[src/rtl/cdb_arbiter.sv]
// cdb_arbiter: three 2-deep writeback FIFOs, round-robin arbitrated onto one registered CDB.
package ooop_types;
  localparam int XLEN   = 32;
  localparam int PREG_W = 6;
  localparam int ROB_W  = 5;
  typedef struct packed {
    logic              valid;
    logic [ROB_W-1:0]  rob_tag;
    logic [PREG_W-1:0] prd;
    logic [XLEN-1:0]   data;
    logic              rd_used;
  } wb_pkt_t;
endpackage

module cdb_arbiter
  import ooop_types::*;
(
  input  logic       clk,
  input  logic       rst_n,
  input  logic       flush,
  input  wb_pkt_t    alu_wb,
  input  wb_pkt_t    lsu_wb,
  input  wb_pkt_t    bru_wb,
  output logic       alu_rdy,
  output logic       lsu_rdy,
  output logic       bru_rdy,
  output wb_pkt_t    cdb,
  output logic [1:0] cdb_src
);
  wb_pkt_t    req [3];
  wb_pkt_t    mem [3][2];
  logic [1:0] cnt [3];
  logic [2:0] hd, tl, ne, rdy, push, pop;
  logic [1:0] rr_ptr, rr, c1, c2, gnt_s;
  logic       gnt;
  always_comb begin
    req[0] = alu_wb;
    req[1] = lsu_wb;
    req[2] = bru_wb;
    rr     = rr_ptr == 2'd3 ? 2'd0 : rr_ptr;
    c1     = rr == 2'd2 ? 2'd0 : rr + 2'd1;
    c2     = rr == 2'd0 ? 2'd2 : rr - 2'd1;
    for (int i = 0; i < 3; i++) begin
      ne[i]   = cnt[i] != 2'd0;
      rdy[i]  = rst_n && cnt[i] < 2'd2 && !flush;
      push[i] = req[i].valid && rdy[i];
    end
    gnt   = |ne;
    gnt_s = ne[rr] ? rr : ne[c1] ? c1 : c2;
    for (int i = 0; i < 3; i++) pop[i] = gnt && gnt_s == 2'(i);
    {bru_rdy, lsu_rdy, alu_rdy} = rdy;
  end
  always_ff @(posedge clk or negedge rst_n) begin
    if (!rst_n) begin
      for (int i = 0; i < 3; i++) cnt[i] <= 2'd0;
      hd      <= '0;
      tl      <= '0;
      rr_ptr  <= '0;
      cdb     <= '0;
      cdb_src <= '0;
    end else if (flush) begin
      for (int i = 0; i < 3; i++) cnt[i] <= 2'd0;
      hd        <= '0;
      tl        <= '0;
      cdb.valid <= 1'b0;
    end else begin
      for (int i = 0; i < 3; i++) cnt[i] <= cnt[i] + 2'(push[i]) - 2'(pop[i]);
      hd <= hd ^ pop;
      tl <= tl ^ push;
      if (gnt) begin
        cdb     <= mem[gnt_s][hd[gnt_s]];
        cdb_src <= gnt_s;
        rr_ptr  <= gnt_s == 2'd2 ? 2'd0 : gnt_s + 2'd1;
      end
      cdb.valid <= gnt;
    end
  end
  // storage needs no reset: counts alone decide what is live
  always_ff @(posedge clk) begin
    for (int i = 0; i < 3; i++) if (push[i]) mem[i][tl[i]] <= req[i];
  end
endmodule
[config.mk]
export PLATFORM = ihp-sg13g2
export DESIGN_NAME = cdb_arbiter
export DESIGN_NICKNAME = d
export VERILOG_FILES = /design/src/rtl/cdb_arbiter.sv
export SDC_FILE = /design/constraint.sdc
export NUM_CORES = 1
export LEC_CHECK = 0
export ABC_AREA = 1
export BUFFER_PORTS_ARGS = -buffer_cell sg13g2_buf_2
export CORE_UTILIZATION = 55
export CTS_CLUSTER_DIAMETER = 40
export DETAILED_ROUTE_END_ITERATION = 7
export PLACE_DENSITY_LB_ADDON = 0.1
export SLEW_MARGIN = 25
export SYNTH_ARGS = -nofsm -noshare
export SYNTH_HDL_FRONTEND = slang
export SYNTH_SLANG_ARGS = --single-unit
[constraint.sdc]
create_clock -name clk -period 1.9 [get_ports clk]
set_input_delay 0.19 -clock clk [delete_from_list [all_inputs] [get_ports clk]]
set_output_delay 0.19 -clock clk [all_outputs]
set_load 0.01 [all_outputs]
# Word-level counts from Yosys, hierarchy flattened
# Memory sizes are Yosys's and may differ from the RTL's.
# Cells that the tools add are included.
# classes
add_sub_neg	9
multipliers	0
div_mod_pow	0
order_cmp	13
n_eq_ne	4
shift	0
n_mux	31
bitwise	7
n_reduce_logical	23
# op_table
cell	count
90-bit two-way mux	3
45-bit demux with 1-bit select	3
45-bit two-way mux	3
44-bit two-way mux	3
1-bit logical AND	15
2-bit two-way mux	6
2-bit by 3-bit < comparator with 1-bit output (second input constant)	3
2-bit >= comparator (second input constant)	4
1-bit inverter with 2-bit output	4
1-bit two-way mux	7
2-bit by 1-bit adder with 2-bit output	3
1-bit binary-select mux with 2-bit select	3
2-bit == test (second input constant)	3
2-bit by 1-bit < comparator with 1-bit output (second input constant)	3
2-bit < comparator (second input constant)	3
3-bit two-way mux	2
6-bit two-way mux	1
2-bit nonzero test	3
2-bit by 1-bit subtractor with 2-bit output	3
3-bit XOR	2
2-bit by 1-bit adder with 2-bit output (second input constant)	2
2-bit logical NOT	2
3-bit OR reduction	1
2-bit by 1-bit == test with 1-bit output (second input constant)	1
4 further kinds	4
# word_totals
ff_bits	61
latchBits	0
ram_bits	270
mem_bits_ro	0
output_inout_bits	50
n_memories	1
# mem_list
name	depth	width	read_ports	rd_ports_with_merged_regs	write_ports	line_no	source
mem	3	90	1	0	3	31	wb_pkt_t mem [3][2];

# Logic depth before layout (Yosys ltp)
# Gate-level depths: netlist of the first run.
# logic_depth
ltp_word	14
mapped_depth	17

# Worst setup path before layout of the first run
# Ideal clock, no wire load.
# synth_path
path_kind	reg-to-reg
startpoint	register, netlist name cdb_src[0]
endpoint	register cdb[15] (netlist name)
t_arrival_ps	1249
required_time_ps	1777
slack_ps	528
stages_incl_launch_ff	16
path_buffers	5
period_less_slack_ps	1372
cell_sequence	dfrbpq_1 > inv_2 > nor2_1 > nor2_2 > nor2_2 > nand2_2 > buf_8 > nand3_1 > buf_8 > nand2_2 > buf_8 > buf_16 > buf_8 > nor2_1 > nor3_2 > a21oi_1
# synth_rtl
element	line_no	source
to (signal assigned)	71	cdb <= mem[gnt_s][hd[gnt_s]];
to (decl)	27	output wb_pkt_t cdb,

==> flow_summary_export.csv, run 1 <==
group,metric,value,unit
power_and_ir_drop,finalPower,26.8,mW
global_route,grt_first_pass_wirelength,87.9,mm
logic_synthesis,synth_most_common_cell,"dfrbpq_1",
logic_synthesis,syn_area_per_cell,16.8,µm²
detailed_routing,highest_layer,"Metal4",
logic_synthesis,yosys_warnings,2,
power_and_ir_drop,power.leakage,1120,nW
clocking,numCtsBuffers,65,
power_and_ir_drop,p_int,19.6,mW
clocking,cts_tree,"built",
global_route,gr-total-overflow,0,
placement,place_area,0.0310,mm²
final_layout,diodes,0,
worst_setup_path,crit_arrival,1910,ps
worst_setup_path,worst-path-max-fanout,8,
timing,slew_headroom,87.2,%
logic_synthesis,synth_cell_type_count,27,
detailed_routing,dr.pass1.iters,5,
floorplan,n_tap_cell,0,
power_and_ir_drop,peakVddDrop,14.3,mV
timing,tightest_slew,320,ps
final_layout,fin_nets,2334,
logic_synthesis,synth_top_area_share,58.8,%
min_path,hold_start,"alu_wb[1]",
clocking,clock_latency,330,ps
worst_setup_path,path_class,"reg -> reg",
timing,min_period_over_period,90.4,%
timing,fin_crit,1720,ps
power_and_ir_drop,switchingPower,7.22,mW
floorplan,fp.dieW,257,µm
worst_setup_path,startpoint,"cnt[3]",
final_layout,final_cell_area,0.0345,mm²
floorplan,start_util,55.7,%
flow_run,cap_viol_max_count,0,
power_and_ir_drop,p_per_area,778,mW/mm²
worst_setup_path,start_kind,"flop",
floorplan,die_y,257,µm
clocking,htree_levels,3,
clocking,cts_num_sinks,324,
global_route,grtUsageTotal,11.4,%
logic_synthesis,netlist_instances,1604,
detailed_routing,via_count,12300,
final_layout,area_delta_synth_final,27.9,%
clocking,cts.reportedPaths.clkPinSlew,20,ps
logic_synthesis,synth_top_area_cell,"dfrbpq_1",
power_and_ir_drop,switching_share,26.9,%
logic_synthesis,netlist_top_cells_count,"dfrbpq_1 (324), nor2_1 (202), nand2_1 (185)",
worst_setup_path,regToRegStartpoint,"cnt[3]",
global_route,grt_max_degree,9,
power_and_ir_drop,pwr-share-comb,24.2,%
logic_synthesis,synth_area,0.0270,mm²
power_and_ir_drop,clockPowerShare,29.4,%
logic_synthesis,synth-seq-area-share,58.8,%
floorplan,die-area,0.0658,mm²
timing,final_hold_viol_count,0,
floorplan,rows,58,
detailed_routing,antenna_left,0,
worst_setup_path,cp.required,2090,ps
detailed_routing,metal4_length,1.78,mm
detailed_routing,dr_wl_metal3,25.9,mm
run_status,status,"complete, no violations",
detailed_routing,avgRoutedWirePerCell,25.9,µm
floorplan,core-area,0.0485,mm²
timing,finClkSkew,6.51,ps
clocking,root_buffer,"buf_8",
global_route,antenna_found_initial,0,
logic_synthesis,ys_ff_latch,324,
min_path,hold_path_class,"in -> reg",
global_route,grt_pass1_vias,12700,
timing,setup_violations,0,
detailed_routing,metal2_length,30.1,mm
placement,dp_hpwl,45.8,mm
final_layout,fin_util,71.2,%
final_layout,drive_gt1_share,15.2,%
logic_synthesis,synth_ff_type,"dfrbpq_1",
power_and_ir_drop,power.share.sequential,46.4,%
clocking,clockBufferDepth,3,
logic_synthesis,yosys-top-cells-area,"dfrbpq_1 (59%), o21ai_1 (6.1%), a21oi_1 (5.9%), nor2_1 (5.4%), nand2_1 (5.0%)",
placement,portBuffers,187,
placement,place_congestion,0.502,
timing,finalMaxSlewViolations,0,
timing,fmax,0.582,GHz
detailed_routing,remaining_drc_errors,0,
timing,drv_fanout,0,
floorplan,pin_count,188,
worst_setup_path,critical_path.endpoint_type,"flop",
detailed_routing,first_iter_violations,688,
detailed_routing,vias_per_cell,5.51,
timing,rsz0062_at_grt,"false",
detailed_routing,wirelength,57.8,mm
## metal layers
metal | vias up | GRT usage, %
Metal3 | 227 | 18.6
Metal2 | 5580 | 27.7
Metal4 | 0 | 0.283
Metal5 | - | 0
Metal1 | 6493 | -
## worst max-delay path, stage by stage (launching register included)
cell	delay, ps
dfrbpq_1	200
nor3_1	290
nand2_1	260
inv_1	140
nand2_2	210
buf_2	190
buf_1	160
o21ai_1	120
## flip-flops by register name (all words and copies together) (netlist names)
register and flops:
mem 264, tl 3, cdb 45, cdb_src 2
rr_ptr 1, hd 3, cnt 6
## per-stage QoR
step / worst slack, ps / hold WS [ps] / setup TNS, ps / instances
2_1_floorplan: 528 / 266 / 0 / 1867
3_3_place_gp: -95.8 / 275 / -1120 / 2127
3_5_place_dp: -66.7 / 279 / -378 / 2127
4_1_cts: 25.0 / 5.19 / 0 / 2232
5_1_grt: 1.81 / 1.61 / 0 / 2234
6_report: 182 / 34.6 / 0 / 2234
## cell usage in the layout, fill, tap and decap left out, drive strengths merged, types with 38 or more instances in the layout
master  count
nand3      44
mux2       69
a21oi     175
tiehi     264
nor2      206
a22oi      61
o21ai     181
buf       451
dfrbpq    324
nand2     190
nor3       38
inv       214
## power by group through the flow
stage,logic [mW],clock network (mW),registers [mW]
finish,6.50,7.88,12.5
CTS,6.41,7.92,12.5
global route,7.28,8.20,12.6
floorplan,4.45,0,12.4
detailed placement,6.34,0,12.5
global placement,6.19,0,12.5
## what timing repair did
action                                  4_1_cts  5_1_grt
setup buffers                                 0        1
resized for setup                             0        9
hold buffers                                  0        1
endpoints found under the hold margin         0        1
endpoints found under the setup margin        0       28
## final cells by class
| class | instances | area (µm²) |
|---|---|---|
| clock buffers | 81 | 3280 |
| clock inverters | 24 | 169 |
| fillers | 2217 | 14000 |
| inverters | 190 | 1050 |
| multi-input cells | 980 | 8980 |
| flip-flops and latches | 324 | 15900 |
| tie cells | 264 | 1920 |
| repair buffers | 371 | 3250 |
## cell families after synthesis
logic type / count (synthesis) / share of synthesized area [%]
AO/OA/AOI/OAI: 417 / 14.4
other: 1 / 0.0269
flip-flops: 324 / 58.8
buffers and inverters: 299 / 7.92
XOR/XNOR: 5 / 0.269
multiplexers: 69 / 4.64
AND/OR/NAND/NOR: 489 / 13.9
## final timing paths
| kind | endpoint | slack [ps] | cells past startpoint |
|---|---|---|---|
| max in group asynchronous | cdb[22] | 730 | 5 |
| setup / recovery | mem[1][57] | 180 | 7 |
| hold / removal | mem[0][1] | 30 | 3 |
| setup reg to reg | mem[1][57] | 180 | 7 |
| min in group asynchronous | cdb[8] | 330 | 2 |
| hold reg to reg | mem[0][74] | 280 | 2 |
Note: power is estimated with default switching activity, not from simulation.
==> run 2: changes to the inputs <==
--- a/config.mk
+++ b/config.mk
@@ -7,6 +7,7 @@
 export LEC_CHECK = 0
 export ABC_AREA = 1
 export BUFFER_PORTS_ARGS = -buffer_cell sg13g2_buf_2
+export CORE_MARGIN = 20
 export CORE_UTILIZATION = 55
 export CTS_CLUSTER_DIAMETER = 40
 export DETAILED_ROUTE_END_ITERATION = 7
==> constraint.sdc (replaced) <==
create_clock -name clk -period 1.7 [get_ports clk]
set_input_delay 0.17 -clock clk [delete_from_list [all_inputs] [get_ports clk]]
set_output_delay 0.17 -clock clk [all_outputs]
set_load 0.01 [all_outputs]
==> run 2 against run 1 <==
Effect of this change:
- the run now ends with fanout limit unresolved
- hold slack got worse by 9.1 ps
- non-clock buffer count increased by 160
- register-to-register slack got worse by 90 ps
- global-route usage increased by 0.58 points
- setup slack got worse by 110 ps
- flip-flop and latch count unchanged
- first-iteration DRC count increased by 26%
- design area increased by 12%
- power increased by 30%
- wire length increased by 10%
- clock-buffer cell count increased by 31
- clock power increased by 59%
- critical endpoint is now cdb[20]
- largest power group unchanged
- highest routed layer is now Metal5
==> flow_summary_export.csv, run 2 (synthesis gave the netlist of run 1 again) <==
group,metric,value,unit
clocking,clock_latency,390,ps
worst_setup_path,crit_family,"buffers and inverters",
timing,drv_fanout,1,
detailed_routing,wirelength,63.7,mm
detailed_routing,via_count,13300,
floorplan,start_util,56.6,%
clocking,numCtsBuffers,83,
worst_setup_path,rr_endpoint,"cdb[6]",
placement,placed_cells,2151,
timing,fmax,0.615,GHz
clocking,cts_num_sinks,324,
min_path,hold_start,"lsu_wb[28]",
timing,tightest_slew,259,ps
final_layout,final_cell_mix,"dfrbpq_1 (321), tiehi (264), buf_2 (220)",
worst_setup_path,path_class,"in -> reg",
power_and_ir_drop,power.leakage,934,nW
worst_setup_path,cpPeakStageDelay,360,ps
final_layout,area_delta_synth_final,43.4,%
final_layout,final_cell_area,0.0387,mm²
worst_setup_path,crit_arrival,1890,ps
worst_setup_path,worst-path-max-fanout,8,
detailed_routing,dr_wl_metal3,28.6,mm
placement,dp_hpwl,46.1,mm
global_route,gr-total-overflow,0,
detailed_routing,metal4_length,2.10,mm
final_layout,fin_nets,2512,
power_and_ir_drop,finalPower,34.8,mW
global_route,grt_pass1_vias,13800,
detailed_routing,metal2_length,33.0,mm
timing,finClkSkew,8.41,ps
final_layout,drive_gt1_share,16.9,%
worst_setup_path,start_kind,"primary input",
clocking,cts.reportedPaths.clkPinSlew,20,ps
final_layout,fin_util,81.2,%
min_path,hold_path_class,"in -> reg",
worst_setup_path,path_cells,"dlygate4sd3_1, buf_2, buf_1, inv_1, nand2_1, inv_1, buf_1, buf_1, nand3_1, o21ai_1",
placement,preCtsSetupSlack,-64.9,ps
floorplan,fp.dieW,262,µm
floorplan,n_tap_cell,0,
run_status,status,"finished, violations left",
worst_setup_path,regToRegStartpoint,"cdb_src[0]",
timing,setup_violations,0,
power_and_ir_drop,p_int,25.6,mW
placement,place_congestion,0.536,
detailed_routing,avgRoutedWirePerCell,26.2,µm
flow_run,cap_viol_max_count,0,
worst_setup_path,critical_path.endpoint_type,"flop",
min_path,hold_end,"mem[1][28]",
min_path,hold_path_depth,3,
floorplan,core-area,0.0477,mm²
final_layout,final_common_cell,"dfrbpq_1",
global_route,grt_first_pass_wirelength,96.8,mm
timing,setup_ws,75.3,ps
placement,portBuffers,187,
global_route,grtUsageTotal,12.0,%
final_layout,diodes,0,
detailed_routing,antenna_left,0,
floorplan,die_y,262,µm
worst_setup_path,reg2reg_slack,90,ps
floorplan,pin_count,188,
timing,min_period_over_period,95.6,%
clocking,cts_tree,"built",
global_route,antenna_found_initial,0,
power_and_ir_drop,switching_share,26.5,%
timing,finalMaxSlewViolations,0,
power_and_ir_drop,p_per_area,899,mW/mm²
detailed_routing,first_iter_violations,867,
final_layout,layout.cells.non_filler,2431,
detailed_routing,remaining_drc_errors,0,
final_layout,final.fill_count,1722,
power_and_ir_drop,peakVddDrop,17.9,mV
clocking,clockBufferDepth,3,
power_and_ir_drop,clockPowerShare,36.0,%
detailed_routing,vias_per_cell,5.48,
detailed_routing,dr.pass1.iters,4,
placement,place_area,0.0313,mm²
timing,fin_crit,1620,ps
clocking,root_buffer,"buf_8",
final_layout,largest_reg_flops,264,
worst_setup_path,cp.required,1960,ps
clocking,htree_levels,4,
run_status,failed_checks,"fanout limit",
worst_setup_path,critPathMostFrequentCell,"buf_1",
timing,final_hold_viol_count,0,
floorplan,die-area,0.0684,mm²
power_and_ir_drop,power.share.sequential,40.3,%
worst_setup_path,r2r_cells,13,
worst_setup_path,critPathSlowestCell,"dlygate4sd3_1",
timing,slew_headroom,89.7,%
floorplan,rows,57,
power_and_ir_drop,pwr-share-comb,23.7,%
power_and_ir_drop,switchingPower,9.22,mW
worst_setup_path,cp_num_buf_inv,7,
global_route,grt_max_degree,17,
[run 2: power groups by stage]
stage / Combinational (mW) / Sequential [mW] / Clock, mW
global route: 9.08 / 14.2 / 12.9
floorplan: 4.97 / 13.8 / 0
global placement: 7.18 / 14.0 / 0
CTS: 7.83 / 14.0 / 12.5
detailed placement: 7.38 / 14.1 / 0
finish: 8.25 / 14.0 / 12.5
[run 2: worst max-delay path by stage]
stage,startpoint,endpoint,cells after the start
floorplan,cdb_src[0],cdb[15],15
global placement,cdb_src[0],cdb[42],14
detailed placement,cdb_src[0],cdb[2],17
CTS,cdb_src[0],cdb[31],15
global route,cdb_src[0],cdb[37],14
finish,flush,cdb[20],10
[run 2: tightest hold or removal path: stages]
cell     delay, ps
buf_2           60
inv_1           80
a21oi_1         70
[run 2: area by class of cell]
class	instances	area, µm²	area share, %
repair buffers	531	5700	14.7
tie cells	264	1920	4.95
multi-input cells	980	9080	23.5
inverters	190	1050	2.71
flip-flops and latches	324	15900	41.0
clock inverters	30	220	0.567
clock buffers	112	4860	12.6
[run 2: metrics by stage]
stage / TNS, ps / hold slack [ps]
floorplan: 0 / 266
global placement: 0 / 279
detailed placement: -227 / 281
CTS: 0 / 4.22
global route: -48.0 / 5.48
finish: 0 / 25.5
[run 2: routing by layer]
metal   vias to the layer above  share of wire, %  track usage, %
Metal5                        -             0.014               0
Metal2                     6129                52            29.4
Metal3                      331                45            19.4
Metal1                     6872                 -               -
Metal4                        2               3.3           0.359
[run 2: repair_timing]
item | CTS | global route
resized for setup | 7 | 42
pin swaps | 1 | 7
setup buffers | 3 | 6
endpoints found under the setup margin | 13 | 88
hold buffers | 129 | 0
hold endpoints to repair | 257 | 0
==> run 3: changes to the inputs <==
--- a/config.mk
+++ b/config.mk
@@ -11,6 +11,7 @@
 export CORE_UTILIZATION = 55
 export CTS_CLUSTER_DIAMETER = 40
 export DETAILED_ROUTE_END_ITERATION = 7
+export HOLD_SLACK_MARGIN = 0.05
 export PLACE_DENSITY_LB_ADDON = 0.1
 export SLEW_MARGIN = 25
 export SYNTH_ARGS = -nofsm -noshare
==> run 3 against run 2 <==
Effect of this change:
- combinational power grew 0.5%
- flip-flop and latch count is the same
- power grew 0.19%
- the run still ends with fanout limit unresolved
- first-iteration DRC count shrank 1.2%
- maximum frequency shrank 1.7%
- utilization grew 0.16 points
- clock-buffer cell count is the same
- global-route usage is essentially flat
- via count grew 0.91%
- critical endpoint is now cdb[14]
==> flow_summary_export.csv, run 3 (synthesis gave the netlist of run 1 again) <==
group,metric,value,unit
run_status,status,"finished, violations left",
run_status,failed_checks,"fanout limit",
final_layout,final_common_cell,"dfrbpq_1",
power_and_ir_drop,peakVddDrop,17.8,mV
final_layout,diodes,0,
clocking,clock_latency,400,ps
floorplan,pin_count,188,
min_path,hold_path_depth,4,
worst_setup_path,cp.required,1960,ps
timing,finalMaxSlewViolations,0,
detailed_routing,dr_wl_metal3,28.8,mm
floorplan,die-area,0.0684,mm²
final_layout,fin_nets,2519,
detailed_routing,wirelength,64.4,mm
timing,fmax,0.605,GHz
power_and_ir_drop,finalPower,34.9,mW
worst_setup_path,critical_path.endpoint_type,"flop",
global_route,gr-total-overflow,0,
global_route,antenna_found_initial,0,
detailed_routing,first_iter_violations,857,
final_layout,drive_gt1_share,16.7,%
global_route,grt_max_degree,17,
worst_setup_path,worst-path-max-fanout,7,
detailed_routing,antenna_left,0,
detailed_routing,vias_per_cell,5.52,
floorplan,rows,57,
power_and_ir_drop,p_per_area,899,mW/mm²
timing,fin_crit,1650,ps
worst_setup_path,start_kind,"flop",
global_route,grt_pass1_vias,13800,
worst_setup_path,r2r_cells,15,
floorplan,n_tap_cell,0,
final_layout,area_delta_synth_final,43.7,%
timing,setup_tns,0,ps
floorplan,fp.dieW,262,µm
worst_setup_path,path_class,"reg -> reg",
timing,drv_fanout,1,
timing,min_period_over_period,97.2,%
placement,placed_cells,2151,
flow_run,cap_viol_max_count,0,
timing,setup_violations,0,
detailed_routing,via_count,13500,
global_route,grtUsageTotal,12.0,%
floorplan,start_util,56.6,%
detailed_routing,remaining_drc_errors,0,
clocking,cts_tree,"built",
clocking,cts.reportedPaths.clkPinSlew,20,ps
min_path,hold_path_class,"in -> reg",
timing,tightest_slew,250,ps
clocking,htree_levels,4,
final_layout,final_cell_mix,"dfrbpq_1 (321), tiehi (264), buf_2 (219)",
global_route,grt_first_pass_wirelength,96.9,mm
placement,portBuffers,187,
final_layout,largest_reg_flops,264,
power_and_ir_drop,power.leakage,930,nW
detailed_routing,dr.pass1.iters,5,
clocking,cts_num_sinks,324,
timing,fin_hold_ws,128,ps
clocking,root_buffer,"buf_8",
worst_setup_path,crit_arrival,1910,ps
clocking,numCtsBuffers,83,
detailed_routing,metal2_length,33.4,mm
clocking,clockBufferDepth,3,
floorplan,core-area,0.0477,mm²
timing,final_hold_viol_count,0,
final_layout,layout.cells.non_filler,2438,
timing,finClkSkew,8.52,ps
placement,dp_hpwl,46.1,mm
detailed_routing,avgRoutedWirePerCell,26.4,µm
detailed_routing,metal4_length,2.20,mm
placement,place_congestion,0.536,
timing,slew_headroom,90.0,%
final_layout,fin_util,81.4,%
floorplan,die_y,262,µm
[run 3: per-layer routing]
layer	GRT usage [%]	vias to the layer above	part of all wire, %
Metal1	-	6882	-
Metal2	29.4	6206	52
Metal5	0	-	0.045
Metal3	19.4	361	45
Metal4	0.353	6	3.4
[run 3: power breakdown]
group          internal, mW  switching, mW  total, mW
combinational          3.23           5.06       8.29
sequential             13.2          0.876       14.0
clock                  9.20           3.34       12.5
[run 3: area by class of cell]
class | count | area, µm²
sequential | 324 | 15900
multi-input combinational | 980 | 9060
fill | 1718 | 8890
timing repair buffer | 538 | 5800
clock buffer | 112 | 4860
tie | 264 | 1920
inverter | 190 | 1050
clock inverter | 30 | 220
[run 3: metrics by stage]
step,instance area [µm²],worst slack (ps)
after global placement,31300,70.7
after floorplan,28900,328
after global routing,38800,-43.2
final,38800,47.2
after detailed placement,31300,-64.9
after CTS,38600,27.3
[run 3: what timing repair did]
item	in CTS	in global routing
hold endpoints to repair	272	0
pin swaps	1	6
setup buffers	3	8
resized for setup	7	36
cloned	0	0
hold buffers	134	0
endpoints found under the setup margin	13	72
[run 3: final timing paths]
path | slack [ps] | start | to
min in group asynchronous | 400 | rst_n | tl[0]
setup / recovery | 50 | cnt[3] | cdb[14]
hold reg to reg | 290 | mem[0][70] | mem[0][70]
setup reg to reg | 50 | cnt[3] | cdb[14]
hold / removal | 130 | bru_wb[44] | cnt[0]
max in group asynchronous | 460 | rst_n | cdb[14]
[run 3: worst max-delay path: stages, from the launching register on]
cell and delay (ps):
dfrbpq_2 200, nor2_2 100, inv_1 60, nor2_2 60, nor2_2 40, nand2_2 40
buf_4 100, inv_4 40, nor2_2 90, buf_4 130, buf_4 120, buf_1 110
a22oi_1 140, nor2_2 120, nor3_2 60, a21oi_1 80
